`src/rtl/pc_attack_engine.sv`:
```
// PC attack engine: on each PC turn, picks a pseudo-random player cell,
// scans forward past already-attacked cells, then marks hit/miss and
// tracks how many player ship cells remain.
module pc_attack_engine #(
  parameter int          BOARD_W      = 5,
  parameter int          BOARD_H      = 5,
  parameter int          THINK_CYCLES = 4,
  parameter logic [7:0]  LFSR_SEED    = 8'hA5,
  localparam int         CELLS        = BOARD_W * BOARD_H,
  localparam int         AW           = $clog2(CELLS),
  localparam int         CW           = $clog2(CELLS + 1)
) (
  input  logic          clk,
  input  logic          rst,
  input  logic          setup_State,
  input  logic          pc_turn_State,
  input  logic [CW-1:0] ship_cells_total,
  output logic [AW-1:0] board_rd_addr,
  input  logic [1:0]    board_rd_data,
  output logic          board_wr_en,
  output logic [AW-1:0] board_wr_addr,
  output logic [1:0]    board_wr_data,
  output logic          pc_has_move,
  output logic          player_ships_zero,
  output logic          last_hit
);

  localparam int          TW   = (THINK_CYCLES > 1) ? $clog2(THINK_CYCLES) : 1;
  localparam logic [AW-1:0] LAST = AW'(CELLS - 1);

  typedef enum logic [2:0] {
    S_IDLE, S_THINK, S_READ, S_CHECK, S_WRITE, S_DONE, S_WAIT_EXIT
  } state_t;

  state_t          state_q, state_d;
  logic [TW-1:0]   timer_q, timer_d;
  logic [AW-1:0]   idx_q, idx_d;
  logic [AW-1:0]   probes_q, probes_d;
  logic [1:0]      data_q, data_d;
  logic            last_hit_q, last_hit_d;
  logic [CW-1:0]   remaining_q, remaining_d;
  logic            loaded_q, loaded_d;
  logic            zero_q;
  logic [7:0]      lfsr_q;
  logic            turn_q;

  logic            turn_rise;
  logic [AW-1:0]   raw_idx;
  logic [AW-1:0]   pick_idx;
  logic            wr_en;
  logic            move;

  assign turn_rise = pc_turn_State & ~turn_q;
  assign raw_idx   = lfsr_q[AW-1:0];
  // Single conditional subtract; the raw value never reaches 2*CELLS for these sizes.
  assign pick_idx  = (int'(raw_idx) >= CELLS) ? AW'(int'(raw_idx) - CELLS) : raw_idx;

  // Free-running Fibonacci LFSR (taps 8,6,5,4) and turn-flag edge history.
  always_ff @(posedge clk or negedge rst) begin
    if (!rst) begin
      lfsr_q <= LFSR_SEED;
      turn_q <= 1'b0;
    end else begin
      lfsr_q <= {lfsr_q[6:0], lfsr_q[7] ^ lfsr_q[5] ^ lfsr_q[4] ^ lfsr_q[3]};
      turn_q <= pc_turn_State;
    end
  end

  // State and datapath registers.
  always_ff @(posedge clk or negedge rst) begin
    if (!rst) begin
      state_q     <= S_IDLE;
      timer_q     <= '0;
      idx_q       <= '0;
      probes_q    <= '0;
      data_q      <= '0;
      last_hit_q  <= 1'b0;
      remaining_q <= '0;
      loaded_q    <= 1'b0;
      zero_q      <= 1'b0;
    end else begin
      state_q     <= state_d;
      timer_q     <= timer_d;
      idx_q       <= idx_d;
      probes_q    <= probes_d;
      data_q      <= data_d;
      last_hit_q  <= last_hit_d;
      remaining_q <= remaining_d;
      loaded_q    <= loaded_d;
      zero_q      <= loaded_d && (remaining_d == '0);
    end
  end

  // Move sequencer: think delay, probe/scan, single write, one-cycle done pulse.
  always_comb begin
    state_d    = state_q;
    timer_d    = timer_q;
    idx_d      = idx_q;
    probes_d   = probes_q;
    data_d     = data_q;
    last_hit_d = last_hit_q;
    wr_en      = 1'b0;
    move       = 1'b0;
    case (state_q)
      S_IDLE: begin
        if (turn_rise && !zero_q) begin
          state_d = S_THINK;
          timer_d = TW'(THINK_CYCLES - 1);
        end
      end
      S_THINK: begin
        if (timer_q == '0) begin
          idx_d    = pick_idx;
          probes_d = '0;
          state_d  = S_READ;
        end else begin
          timer_d = timer_q - 1'b1;
        end
      end
      S_READ: state_d = S_CHECK;
      S_CHECK: begin
        data_d = board_rd_data;
        if (board_rd_data[1]) begin
          idx_d    = (idx_q == LAST) ? '0 : idx_q + 1'b1;
          probes_d = probes_q + 1'b1;
          state_d  = (probes_q == LAST) ? S_DONE : S_READ;
        end else begin
          state_d = S_WRITE;
        end
      end
      S_WRITE: begin
        wr_en      = 1'b1;
        last_hit_d = (data_q == 2'b01);
        state_d    = S_DONE;
      end
      S_DONE: begin
        move    = 1'b1;
        state_d = S_WAIT_EXIT;
      end
      S_WAIT_EXIT: if (!pc_turn_State) state_d = S_IDLE;
      default: state_d = S_IDLE;
    endcase
    // A move in flight is abandoned when the turn ends; a write already strobed stands.
    if (!pc_turn_State &&
        (state_q inside {S_THINK, S_READ, S_CHECK, S_WRITE})) state_d = S_IDLE;
    if (setup_State) state_d = S_IDLE;
  end

  // Remaining ship-cell counter: reload during setup, saturating decrement on hit writes.
  always_comb begin
    remaining_d = remaining_q;
    loaded_d    = loaded_q;
    if (setup_State) begin
      remaining_d = ship_cells_total;
      loaded_d    = 1'b1;
    end else if (wr_en && (data_q == 2'b01) && (remaining_q != '0)) begin
      remaining_d = remaining_q - 1'b1;
    end
  end

  assign board_rd_addr     = idx_q;
  assign board_wr_en       = wr_en;
  assign board_wr_addr     = wr_en ? idx_q : '0;
  assign board_wr_data     = wr_en ? ((data_q == 2'b01) ? 2'b11 : 2'b10) : 2'b00;
  assign pc_has_move       = move;
  assign player_ships_zero = zero_q;
  assign last_hit          = last_hit_q;

endmodule
```
`config.mk`:
```
export PLATFORM = ihp-sg13g2
export DESIGN_NAME = pc_attack_engine
export DESIGN_NICKNAME = d
export VERILOG_FILES = /design/src/rtl/pc_attack_engine.sv
export SDC_FILE = /design/constraint.sdc
export NUM_CORES = 1
export LEC_CHECK = 0
export ABC_CLOCK_PERIOD_IN_PS = 1000
export BUFFER_PORTS_ARGS = -buffer_cell sg13g2_buf_2
export CORE_ASPECT_RATIO = 0.7
export CORE_UTILIZATION = 51
export DETAILED_ROUTE_END_ITERATION = 6
export GPL_TIMING_DRIVEN = 0
export PLACE_DENSITY = 0.88
export SLEW_MARGIN = 20
export SYNTH_ARGS = -nofsm -noshare
export SYNTH_HDL_FRONTEND = slang
export SYNTH_SLANG_ARGS = --single-unit
```
`constraint.sdc`:
```
create_clock -name clk -period 1 [get_ports clk]
set_input_delay 0.2 -clock clk [delete_from_list [all_inputs] [get_ports clk]]
set_output_delay 0.2 -clock clk [all_outputs]
set_load 0.03 [all_outputs]
```
=== Word-level counts from Yosys, hierarchy flattened ===
Index checks and enable logic that the tools add are counted.

* $add $sub $neg: 5
* $lt $le $gt $ge: 1
* Equality and inequality tests: 16
* Mux-type cells: 27
* Bitwise logic cells: 5
* Reduce and logical (&&, ||, !) cells: 17

{| class="wikitable"
|+ Operators with widths
! operator !! count
|-
| 5-bit two-way mux || 9
|-
| 3-bit two-way mux || 7
|-
| 3-bit one-hot mux with 7 select lines || 1
|-
| 5-bit one-hot mux with 2 select lines || 2
|-
| 5-bit by 1-bit adder with 5-bit output, second input constant || 2
|-
| 5-bit == test, second input constant || 2
|-
| 3-bit == test, second input constant || 3
|-
| 3-bit AND reduction || 3
|-
| 2-bit inequality test, second input constant || 4
|-
| 4-bit inequality test, second input constant || 2
|-
| 3-bit by 2-bit == test with 1-bit output, second input constant || 2
|-
| 2-bit two-way mux || 3
|-
| 5-bit >= comparator, second input constant || 1
|-
| 1-bit logical AND || 5
|-
| 5-bit zero test || 1
|-
| 5-bit nonzero test || 1
|-
| 5-bit by 1-bit subtractor with 5-bit output, second input constant || 1
|-
| 5-bit subtractor, second input constant || 1
|-
| 1-bit two-way mux || 4
|-
| 4-bit by 3-bit inequality test with 1-bit output, second input constant || 1
|-
| 2-bit one-hot mux with 2 select lines || 1
|-
| 2-bit nonzero test || 2
|-
| 4-bit nonzero test || 1
|-
| 3-bit by 1-bit == test with 1-bit output, second input constant || 1
|-
| other kinds (8) || 11
|}

* Register bits after elaboration: 34
* Output and inout port bits: 16
* Logic and storage cells: 82

=== Logic depth before layout (Yosys ltp) ===
Gate-level depths: netlist of run 1.

* Depth in word-level cells: 8
* Depth in mapped cells: 7
* Depth with buffers taken out: 6

=== Worst setup path before layout of run 1 ===
No wires, ideal clock.

* Path kind: reg2out
* Start: register state_q[0]
* End: output board_wr_addr[2]
* Arrival time: 0.888 ns
* Data required time: 0.800 ns
* Setup slack: -0.088 ns
* Stages on the path, launching flop included: 5
* Buffers on the path: 2
* Cells stage by stage: dfrbpq_1 -> buf_8 -> buf_2 -> nor2_1 -> and2_1

* Cells in the longest elaborated chain, start to end: 3

{| class="wikitable"
|+ RTL lines
! item !! RTL line !! text
|-
| start, declared || 35 || <nowiki>state_t state_q, state_d;</nowiki>
|-
| start signal, assigned || 82 || <nowiki>state_q <= state_d;</nowiki>
|-
| 3-bit == test || 104 || <nowiki>case (state_q)</nowiki>
|-
| 1-bit two-way mux || 104 ||
|-
| via board_wr_en || 20 || <nowiki>output logic board_wr_en,</nowiki>
|-
| 5-bit two-way mux || 163 || <nowiki>assign board_wr_addr = wr_en ? idx_q : '0;</nowiki>
|-
| end, declared || 21 || <nowiki>output logic [AW-1:0] board_wr_addr,</nowiki>
|}

The timed path passes the listed nets, and every way through them passes these cells.

=== Worst setup path after layout of run 1 ===
* Start: register data_q[0]
* End: register zero_q (netlist: player_ships_zero)

* Cells in the longest elaborated chain, start to end: 7

{| class="wikitable"
|+ RTL lines
! item !! RTL line !! text
|-
| start, declared || 39 || <nowiki>logic [1:0] data_q, data_d;</nowiki>
|-
| start signal, assigned || 86 || <nowiki>data_q <= data_d;</nowiki>
|-
| 2-bit by 1-bit == test with 1-bit output || 156 || <nowiki>end else if (wr_en && (data_q == 2'b01) && (remaining_q != '0)) begin</nowiki>
|-
| 1-bit logical AND (2 in a row) || 156 ||
|-
| 5-bit two-way mux || 156 ||
|-
| 5-bit two-way mux || 153 || <nowiki>if (setup_State) begin</nowiki>
|-
| 5-bit zero test || 90 || <nowiki>zero_q <= loaded_d && (remaining_d == '0);</nowiki>
|-
| 1-bit logical AND || 90 ||
|-
| end signal, assigned || 90 ||
|-
| end, declared || 43 || <nowiki>logic zero_q;</nowiki>
|}

No other way between the ends.
A chain may end at the register's enable or synchronous reset.

==> qor.csv, run 1 <==
metric,value,unit
wl_metal2,4.41,mm
fin_nets,305,
p_total,4.10,mW
yosys_warnings,1,
peakVddDrop,11.7,mV
violations,setup timing,
clockBufferDepth,2,
worst_slew_pin_slew,0.248,ns
antenna_found_initial,0,
dpl.hpwl,4.54,mm
synth.largest_area_cell,dfrbpq_1,
grt_overflow,0,
cp.required,1.09,ns
synth_top_flop_cell,dfrbpq_1,
min_period,1.31,ns
wl_per_cell,30.4,um
synthTopCellsByArea,"dfrbpq_1, o21ai_1, a21o_1, nor2_1, a21oi_1",
ys_seq_area_share,50.5,%
via_count,1991,
synth_top_area_share,50.5,%
maxCapViolCount,0,
setup_tns,-4.07,ns
wl_metal3,3.77,mm
intPower,2.99,mW
drt-total-wl,9.06,mm
start_util,53.7,%
yosysUniqueCellTypes,33,
fanout_violations,0,
hold_buffers,0,
die_area,13400,um^2
area_growth,41.1,%
cts_sinks,34,
timing.fmax,765,MHz
pre_cts_slack,-0.443,ns
dp.cells,237,
portBuffers,26,
netlist_instances,199,
hold_slack,0.0790,ns
synth.top_cells.by_count,"dfrbpq_1, o21ai_1, inv_1",
final_area,4650,um^2
period_share,131,%
grt_pass1_vias,1855,
taps,0,
final_cells,298,
setup_violations,27,
hold_viol,0,
synth_seq_cells,34,
clock_latency,0.23,ns
skew,0.00538,ns
setup_ws,-0.306,ns
hp-class,input pin to flop,
diodes,0,
grt_use_total,7.99,%
coreArea,6140,um^2
switchingPower,1.11,mW
avgSynthCellArea,16.6,um^2
post-route-util,75.8,%
gp_congestion,0.504,
grt_max_degree,9,
layout-drive-gt1-share,30.2,%
cts-root-buf,buf_4,
combPwrFrac,25.0,%
cp.arrival,1.39,ns
drtIter0Drc,215,
yosysMostFrequentCell,dfrbpq_1,
cts_made_buffers,9,
die_w,131,um
slew_headroom,90.1,%
slew_viol_final,0,
rows,17,
p_clk_share,17.1,%
critPathMaxFanout,3,
p_per_area,882,nW/um^2
startpoint_type,flop,
metal4_length,882,um
grt_pass1_wl,11.7,mm
seq_power_share,57.9,%
rrSetupSlack,-0.31,ns
p_leak,141,nW
die_h,102,um
place_area,3620,um^2
timing_worst_setup_path_type,flop to flop,
p_sw_share,27.0,%
syn_nets,210,
status,"complete, but fails checks",
htree_levels,3,
synth_area,3300,um^2
ant_nets,0,
rsz0062_at_grt,true,
first_pass_iters,5,
worstSetupEndpointType,flop,
io_pins,27,
path_clk_slew,0.04,ns
routed_via_density,6.68,
cts_tree,built,
drc,0,
-- final cells by class --
cell class	count	area [um^2]
clock inverter	6	32.7
timing repair buffer	85	1040
buffer	6	132
inverter	17	94.3
multi-input combinational	141	1550
fill	240	1490
sequential	34	1670
clock buffer	9	131
-- cell families (layout without fill, tap and decap cells) --
kind of cell           count (synthesis)  count (layout)  synth area share (%)
flip-flops                            34              34                  50.5
XOR/XNOR                               9               9                  3.96
AND/OR/NAND/NOR                       80              80                  22.7
multiplexers                           4               4                  2.20
AO/OA/AOI/OAI                         48              48                  15.1
buffers and inverters                 24             123                  5.50
-- timing repair --
| item | CTS | global route |
|---|---|---|
| setup endpoints to repair | 31 | 30 |
| pin swaps | 16 | 20 |
| setup buffers | 34 | 22 |
| gates resized for setup | 55 | 25 |
-- cells in the final DEF, fill, tap and decap left out, types with 2 or more instances in the layout --
cell and n:
or3_1 2, xnor2_1 6, nor4_2 3, buf_8 16
nor3_2 3, a22oi_1 4, buf_1 39, buf_2 30
buf_16 5, nor3_1 4, a21oi_2 4, buf_4 10
nand2b_1 3, nand2_2 2, nor2b_2 2, a221oi_1 3
nand3_1 7, nor2_1 9, or2_1 3, and2_1 5
nor2_2 7, nor4_1 3, mux2_1 4, a21o_1 8
nor2b_1 5, a21oi_1 9, dfrbpq_1 31, xor2_1 3
dfrbpq_2 3, nand2_1 9, nand4_1 5, o21ai_1 19
or4_1 2, inv_1 22
-- registers in the layout (all words and copies together), names as in the netlist --
signal / flops
board_rd_addr: 5
data_q: 2
last_hit: 1
lfsr_q: 8
loaded_q: 1
player_ships_zero: 1
probes_q: 5
remaining_q: 5
state_q: 3
timer_q: 2
turn_q: 1
-- worst paths after layout --
check	start	end	cells after the start
worst max-delay path	data_q[0]	player_ships_zero	6
worst max register to register	data_q[0]	player_ships_zero	6
worst min register to register	lfsr_q[6]	lfsr_q[7]	1
worst min-delay path	pc_turn_State	turn_q	1
min in group asynchronous	rst	lfsr_q[3]	2
max in group asynchronous	rst	lfsr_q[7]	3
-- layer usage --
| layer | share of wire [%] | up-vias | GRT usage, % |
|---|---|---|---|
| Metal1 | - | 919 | - |
| Metal2 | 49 | 939 | 20.8 |
| Metal3 | 42 | 133 | 12.3 |
| Metal4 | 9.7 | 0 | 0 |
| Metal5 | 0 | - | 0 |
-- critical path, stage by stage (launching register included) --
cell	delay, ns
dfrbpq_1	0.22
nor2b_2	0.15
nand4_1	0.13
buf_2	0.12
o21ai_1	0.14
nand4_1	0.24
nor4_2	0.16
-- power groups by stage --
stage	clock, mW	combinational [mW]	sequential, mW
2_1_floorplan	0	0.399	2.37
3_3_place_gp	0	0.635	2.33
3_5_place_dp	0	0.675	2.35
4_1_cts	0.697	0.823	2.35
5_1_grt	0.770	1.09	2.40
6_report	0.702	1.02	2.38
Power figures use the tool's default switching activity.
==> inputs of run 2 (changes only) <==
--- a/config.mk
+++ b/config.mk
@@ -11,7 +11,7 @@
 export CORE_UTILIZATION = 51
 export DETAILED_ROUTE_END_ITERATION = 6
 export GPL_TIMING_DRIVEN = 0
-export PLACE_DENSITY = 0.88
+export PLACE_DENSITY = 0.77
 export SLEW_MARGIN = 20
 export SYNTH_ARGS = -nofsm -noshare
 export SYNTH_HDL_FRONTEND = slang
==> qor.csv, run 2 (same netlist as run 1, synthesis figures left out) <==
metric,value,unit,change
status,"complete, but fails checks",,unchanged
violations,setup timing,,unchanged
p_per_area,885,nW/um^2,was 882 nW/um^2
layout_commonest_cell,buf_1,,unchanged
final_cells,300,,was 298
clockBufferDepth,2,,unchanged
dp.cells,237,,unchanged
coreArea,6140,um^2,unchanged
drtIter0Drc,154,,was 215
gp_congestion,0.490,,was 0.504
cts_sinks,34,,unchanged
slew_viol_final,0,,unchanged
antenna_found_initial,0,,unchanged
routed_via_density,6.11,,was 6.68
grt_max_degree,9,,unchanged
timing_worst_setup_path_type,flop to flop,,unchanged
cts_tree,built,,unchanged
path_clk_slew,0.05,ns,was 0.04 ns
intPower,2.99,mW,about the same
via_count,1832,,was 1991
maxCapViolCount,0,,unchanged
drc,0,,unchanged
grt_pass1_vias,1847,,was 1855
rsz0062_at_grt,true,,unchanged
hold_viol,0,,unchanged
largest_register_ffs,8,,unchanged
setup_violations,28,,was 27
hold_buffers,0,,unchanged
cp.required,1.08,ns,was 1.09 ns
fanout_violations,0,,unchanged
cts_made_buffers,9,,unchanged
worst_slew_pin_slew,0.255,ns,was 0.248 ns
wl_per_cell,24.5,um,was 30.4 um
worstSetupEndpointType,flop,,unchanged
grt_overflow,0,,unchanged
io_pins,27,,unchanged
die_h,102,um,unchanged
switchingPower,1.06,mW,was 1.11 mW
fin_nets,307,,was 305
die_area,13400,um^2,unchanged
drt-total-wl,7.35,mm,was 9.06 mm
peakVddDrop,5.24,mV,was 11.7 mV
grt_pass1_wl,11.6,mm,was 11.7 mm
critPathMaxFanout,3,,unchanged
first_pass_iters,4,,was 5
p_clk_share,17.4,%,was 17.1%
seq_power_share,58.2,%,was 57.9%
cp.arrival,1.32,ns,was 1.39 ns
start_util,53.7,%,unchanged
area_growth,38.7,%,was 41.1%
combPwrFrac,24.4,%,was 25.0%
setup_ws,-0.243,ns,was -0.306 ns
rows,17,,unchanged
portBuffers,26,,unchanged
p_leak,142,nW,was 141 nW
htree_levels,3,,unchanged
diodes,0,,unchanged
pre_cts_slack,-0.496,ns,was -0.443 ns
min_period,1.24,ns,was 1.31 ns
slew_headroom,89.8,%,was 90.1%
die_w,131,um,unchanged
clock_latency,0.23,ns,about the same
skew,0.0102,ns,was 0.00538 ns
taps,0,,unchanged
layout-drive-gt1-share,28.3,%,was 30.2%
startpoint_type,flop,,unchanged
grt_use_total,7.71,%,was 7.99%
hp-class,input pin to flop,,unchanged
timing.fmax,805,MHz,was 765 MHz
period_share,124,%,was 131%
cts-root-buf,buf_4,,unchanged
ant_nets,0,,unchanged
max_flop_register,lfsr_q,,unchanged
dpl.hpwl,4.45,mm,was 4.54 mm
p_sw_share,26.1,%,was 27.0%
final_cell_mix,"buf_1, dfrbpq_1, buf_2",,unchanged
==> run 2: changes by cell type in the layout (fill, tap and decap cells not counted), sizes merged <==
cell  delta
buf      +2
==> run 2: timing repair <==
action | in CTS | in global routing
endpoints found under the setup margin | 31 | 28
setup buffers | 47 | 13
resized for setup | 65 | 10
pin swaps | 19 | 15
==> run 2: layer usage <==
layer / share of wire, % / vias to the layer above / track usage, % / wire length (um)
Metal1: - / 926 / - / -
Metal2: 51 / 831 / 19.0 / 3730
Metal5: 0.35 / - / 0 / 26
Metal4: 5.1 / 6 / 0.743 / 375
Metal3: 44 / 69 / 12.1 / 3210
==> run 2: worst paths after layout <==
kind                       cells past startpoint  slack [ns]           endpoint     startpoint
max                                            7       -0.24  player_ships_zero     state_q[1]
min                                            1        0.08             turn_q  pc_turn_State
max in group asynchronous                      4        0.10          lfsr_q[4]            rst
max reg2reg                                    7       -0.24  player_ships_zero     state_q[1]
min in group asynchronous                      2        0.33             turn_q            rst
min reg2reg                                    1        0.23          lfsr_q[7]      lfsr_q[6]
==> run 2: cell type report <==
cell class | instances | area [um^2]
buffer | 6 | 118
clock buffer | 9 | 131
clock inverter | 6 | 32.7
fill | 241 | 1570
inverter | 17 | 96.2
multi-input combinational | 141 | 1560
sequential | 34 | 1670
timing repair buffer | 87 | 965
==> run 2: power groups by stage <==
stage / Combinational [mW] / Clock, mW / Sequential (mW)
after floorplan: 0.399 / 0 / 2.37
after global placement: 0.639 / 0 / 2.34
after detailed placement: 0.682 / 0 / 2.35
after CTS: 0.953 / 0.705 / 2.35
after global routing: 1.07 / 0.773 / 2.39
final: 0.988 / 0.703 / 2.36
==> run 2: stage by stage <==
stage	hold slack [ns]	utilization [%]	TNS, ns	cell area [um^2]	power (mW)
3_5_place_dp	0.223	59.0	-7.83	3620	3.03
4_1_cts	0.0761	73.1	-2.43	4490	4.01
5_1_grt	0.0587	74.5	-5.35	4570	4.23
6_report	0.0817	74.5	-3.06	4570	4.05
2_1_floorplan	0.212	-	-0.00384	3300	2.77
3_3_place_gp	0.214	57.6	-0.966	3540	2.97
==> run 2: critical path, stage by stage, from the launching register on <==
cell      delay, ns
dfrbpq_2       0.20
buf_1          0.08
nor2b_2        0.07
nand4_1        0.15
buf_2          0.12
o21ai_1        0.12
nand4_1        0.18
nor4_2         0.16
==> inputs of run 3 (changes only) <==
--- a/config.mk
+++ b/config.mk
@@ -5,6 +5,7 @@
 export SDC_FILE = /design/constraint.sdc
 export NUM_CORES = 1
 export LEC_CHECK = 0
+export ABC_AREA = 1
 export ABC_CLOCK_PERIOD_IN_PS = 1000
 export BUFFER_PORTS_ARGS = -buffer_cell sg13g2_buf_2
 export CORE_ASPECT_RATIO = 0.7
==> qor.csv, run 3 <==
metric,value,unit,change
status,"complete, but fails checks",,unchanged
violations,setup timing,,unchanged
layout_commonest_cell,buf_1,,unchanged
antenna_found_initial,0,,unchanged
place_area,3470,um^2,was 3620 um^2
wl_metal3,2.93,mm,was 3.21 mm
grt_max_degree,9,,unchanged
drc,0,,unchanged
grt_use_total,7.09,%,was 7.71%
drt-total-wl,6.91,mm,was 7.35 mm
synth_top_area_share,52.4,%,was 50.5%
drtIter0Drc,122,,was 154
synth.largest_area_cell,dfrbpq_1,,unchanged
cts_tree,built,,unchanged
dpl.hpwl,4.13,mm,was 4.45 mm
first_pass_iters,4,,unchanged
htree_levels,3,,unchanged
syn_nets,224,,was 210
cts-root-buf,buf_4,,unchanged
area_growth,38.3,%,was 38.7%
die_w,129,um,was 131 um
worst_slew_pin_slew,0.240,ns,was 0.255 ns
fin_nets,317,,was 307
yosysUniqueCellTypes,25,,was 33
cp.arrival,1.32,ns,about the same
final_cell_mix,"buf_1, inv_1, dfrbpq_1",,"was buf_1, dfrbpq_1, buf_2"
worstSetupEndpointType,flop,,unchanged
min_period,1.22,ns,was 1.24 ns
rsz0062_at_grt,true,,unchanged
synth_top_flop_cell,dfrbpq_1,,unchanged
final_area,4400,um^2,was 4570 um^2
p_total,4.11,mW,was 4.05 mW
cp.required,1.10,ns,was 1.08 ns
period_share,122,%,was 124%
max_flop_register,lfsr_q,,unchanged
cts_made_buffers,9,,unchanged
start_util,52.6,%,was 53.7%
metal4_length,406,um,was 375 um
setup_tns,-3.98,ns,was -3.06 ns
clockBufferDepth,2,,unchanged
grt_pass1_vias,1738,,was 1847
critPathMaxFanout,5,,was 3
hp-class,input pin to flop,,unchanged
final_cells,310,,was 300
die_h,101,um,was 102 um
clock_latency,0.22,ns,was 0.23 ns
layout-drive-gt1-share,32.3,%,was 28.3%
gp_congestion,0.486,,was 0.490
rows,17,,unchanged
fanout_violations,0,,unchanged
die_area,13100,um^2,was 13400 um^2
avgSynthCellArea,14.9,um^2,was 16.6 um^2
hold_slack,0.0825,ns,was 0.0817 ns
fillerInstances,270,,was 241
hold_viol,0,,unchanged
p_leak,138,nW,was 142 nW
taps,0,,unchanged
peakVddDrop,7.11,mV,was 5.24 mV
path_clk_slew,0.04,ns,was 0.05 ns
ys_seq_area_share,52.4,%,was 50.5%
setup_ws,-0.216,ns,was -0.243 ns
largest_register_ffs,8,,unchanged
rr_startpoint,state_q[1],,unchanged
pre_cts_slack,-0.413,ns,was -0.496 ns
slew_viol_final,0,,unchanged
synth_area,3180,um^2,was 3300 um^2
timing_worst_setup_path_type,flop to flop,,unchanged
startpoint,state_q[1],,unchanged
portBuffers,26,,unchanged
min_from,pc_turn_State,,unchanged
routed_via_density,5.68,,was 6.11
netlist_instances,213,,was 199
p_per_area,934,nW/um^2,was 885 nW/um^2
ant_nets,0,,unchanged
wl_metal2,3.58,mm,was 3.73 mm
cts_sinks,34,,unchanged
maxCapViolCount,0,,unchanged
skew,0.00393,ns,was 0.0102 ns
grt_pass1_wl,10.4,mm,was 11.6 mm
synth.top_cells.by_count,"inv_1, dfrbpq_1, nand2_1",,"was dfrbpq_1, o21ai_1, inv_1"
setup_violations,27,,was 28
via_count,1762,,was 1832
coreArea,6050,um^2,was 6140 um^2
slew_headroom,90.4,%,was 89.8%
synth_seq_cells,34,,unchanged
grt_overflow,0,,unchanged
yosys_warnings,1,,unchanged
post-route-util,72.8,%,was 74.5%
yosysMostFrequentCell,inv_1,,was dfrbpq_1
diodes,0,,unchanged
synthTopCellsByArea,"dfrbpq_1, inv_1, nand2_1, nor2_1, nor3_1",,"was dfrbpq_1, o21ai_1, a21o_1, nor2_1, a21oi_1"
dp.cells,246,,was 237
io_pins,27,,unchanged
startpoint_type,flop,,unchanged
timing.fmax,823,MHz,was 805 MHz
wl_per_cell,22.3,um,was 24.5 um
-- run 3: changes by cell type in the layout (fill, tap and decap cells not counted), moves of 5 or more --
cell,delta
nor3_1,+5
nand3_1,+5
nand2_1,+14
buf_1,-7
nor2_2,+5
o21ai_1,-8
inv_1,+15
-- run 3: cell families after synthesis --
family	share of synthesized area, %
and+or+nand+nor	27.8
AOI/OAI and AO/OA	10.9
DFF	52.4
xor gates and xnor gates	1.83
buffers and inverters	7.13
-- run 3: layer usage --
metal / global-route usage [%] / part of all wire [%] / up-vias
Metal2: 17.8 / 52 / 777
Metal5: 0 / 0 / -
Metal3: 11.1 / 42 / 81
Metal1: - / - / 904
Metal4: 0 / 5.9 / 0
-- run 3: timing repair --
item / CTS / global route
hold buffers: 0 / 0
pin swaps: 17 / 26
setup buffers: 45 / 17
endpoints found under the hold margin: 0 / 0
setup endpoints to repair: 28 / 30
gates resized for setup: 37 / 35
-- run 3: final timing paths --
path	slack, ns	end	cells after the start
worst max register to register	-0.22	probes_q[3]	9
worst max-delay path	-0.22	probes_q[3]	9
min in group asynchronous	0.32	turn_q	2
worst min register to register	0.24	lfsr_q[7]	1
max in group asynchronous	0.31	board_rd_addr[4]	3
worst min-delay path	0.08	turn_q	1
-- run 3: area by class of cell --
cell class | count | area, um^2 | share of cell area, %
repair buffers | 83 | 905 | 20.6
clock inverters | 6 | 32.7 | 0.742
inverters | 37 | 225 | 5.11
clock buffers | 9 | 131 | 2.97
plain buffers | 2 | 32.7 | 0.742
flip-flops and latches | 34 | 1670 | 38.0
multi-input cells | 139 | 1400 | 31.9
-- run 3: where the power goes --
| part | switching [mW] | internal [mW] |
|---|---|---|
| logic | 0.593 | 0.477 |
| registers | 0.172 | 2.18 |
| clock network | 0.338 | 0.347 |
-- run 3: critical path, cell delays in order, from the launching register on --
cell and delay (ns):
dfrbpq_2 0.22, buf_2 0.10, nor3_2 0.13, inv_2 0.06, nor3_2 0.12, nor2_2 0.08, buf_2 0.09, nor3_2 0.13
and2_1 0.14, nor3_2 0.03
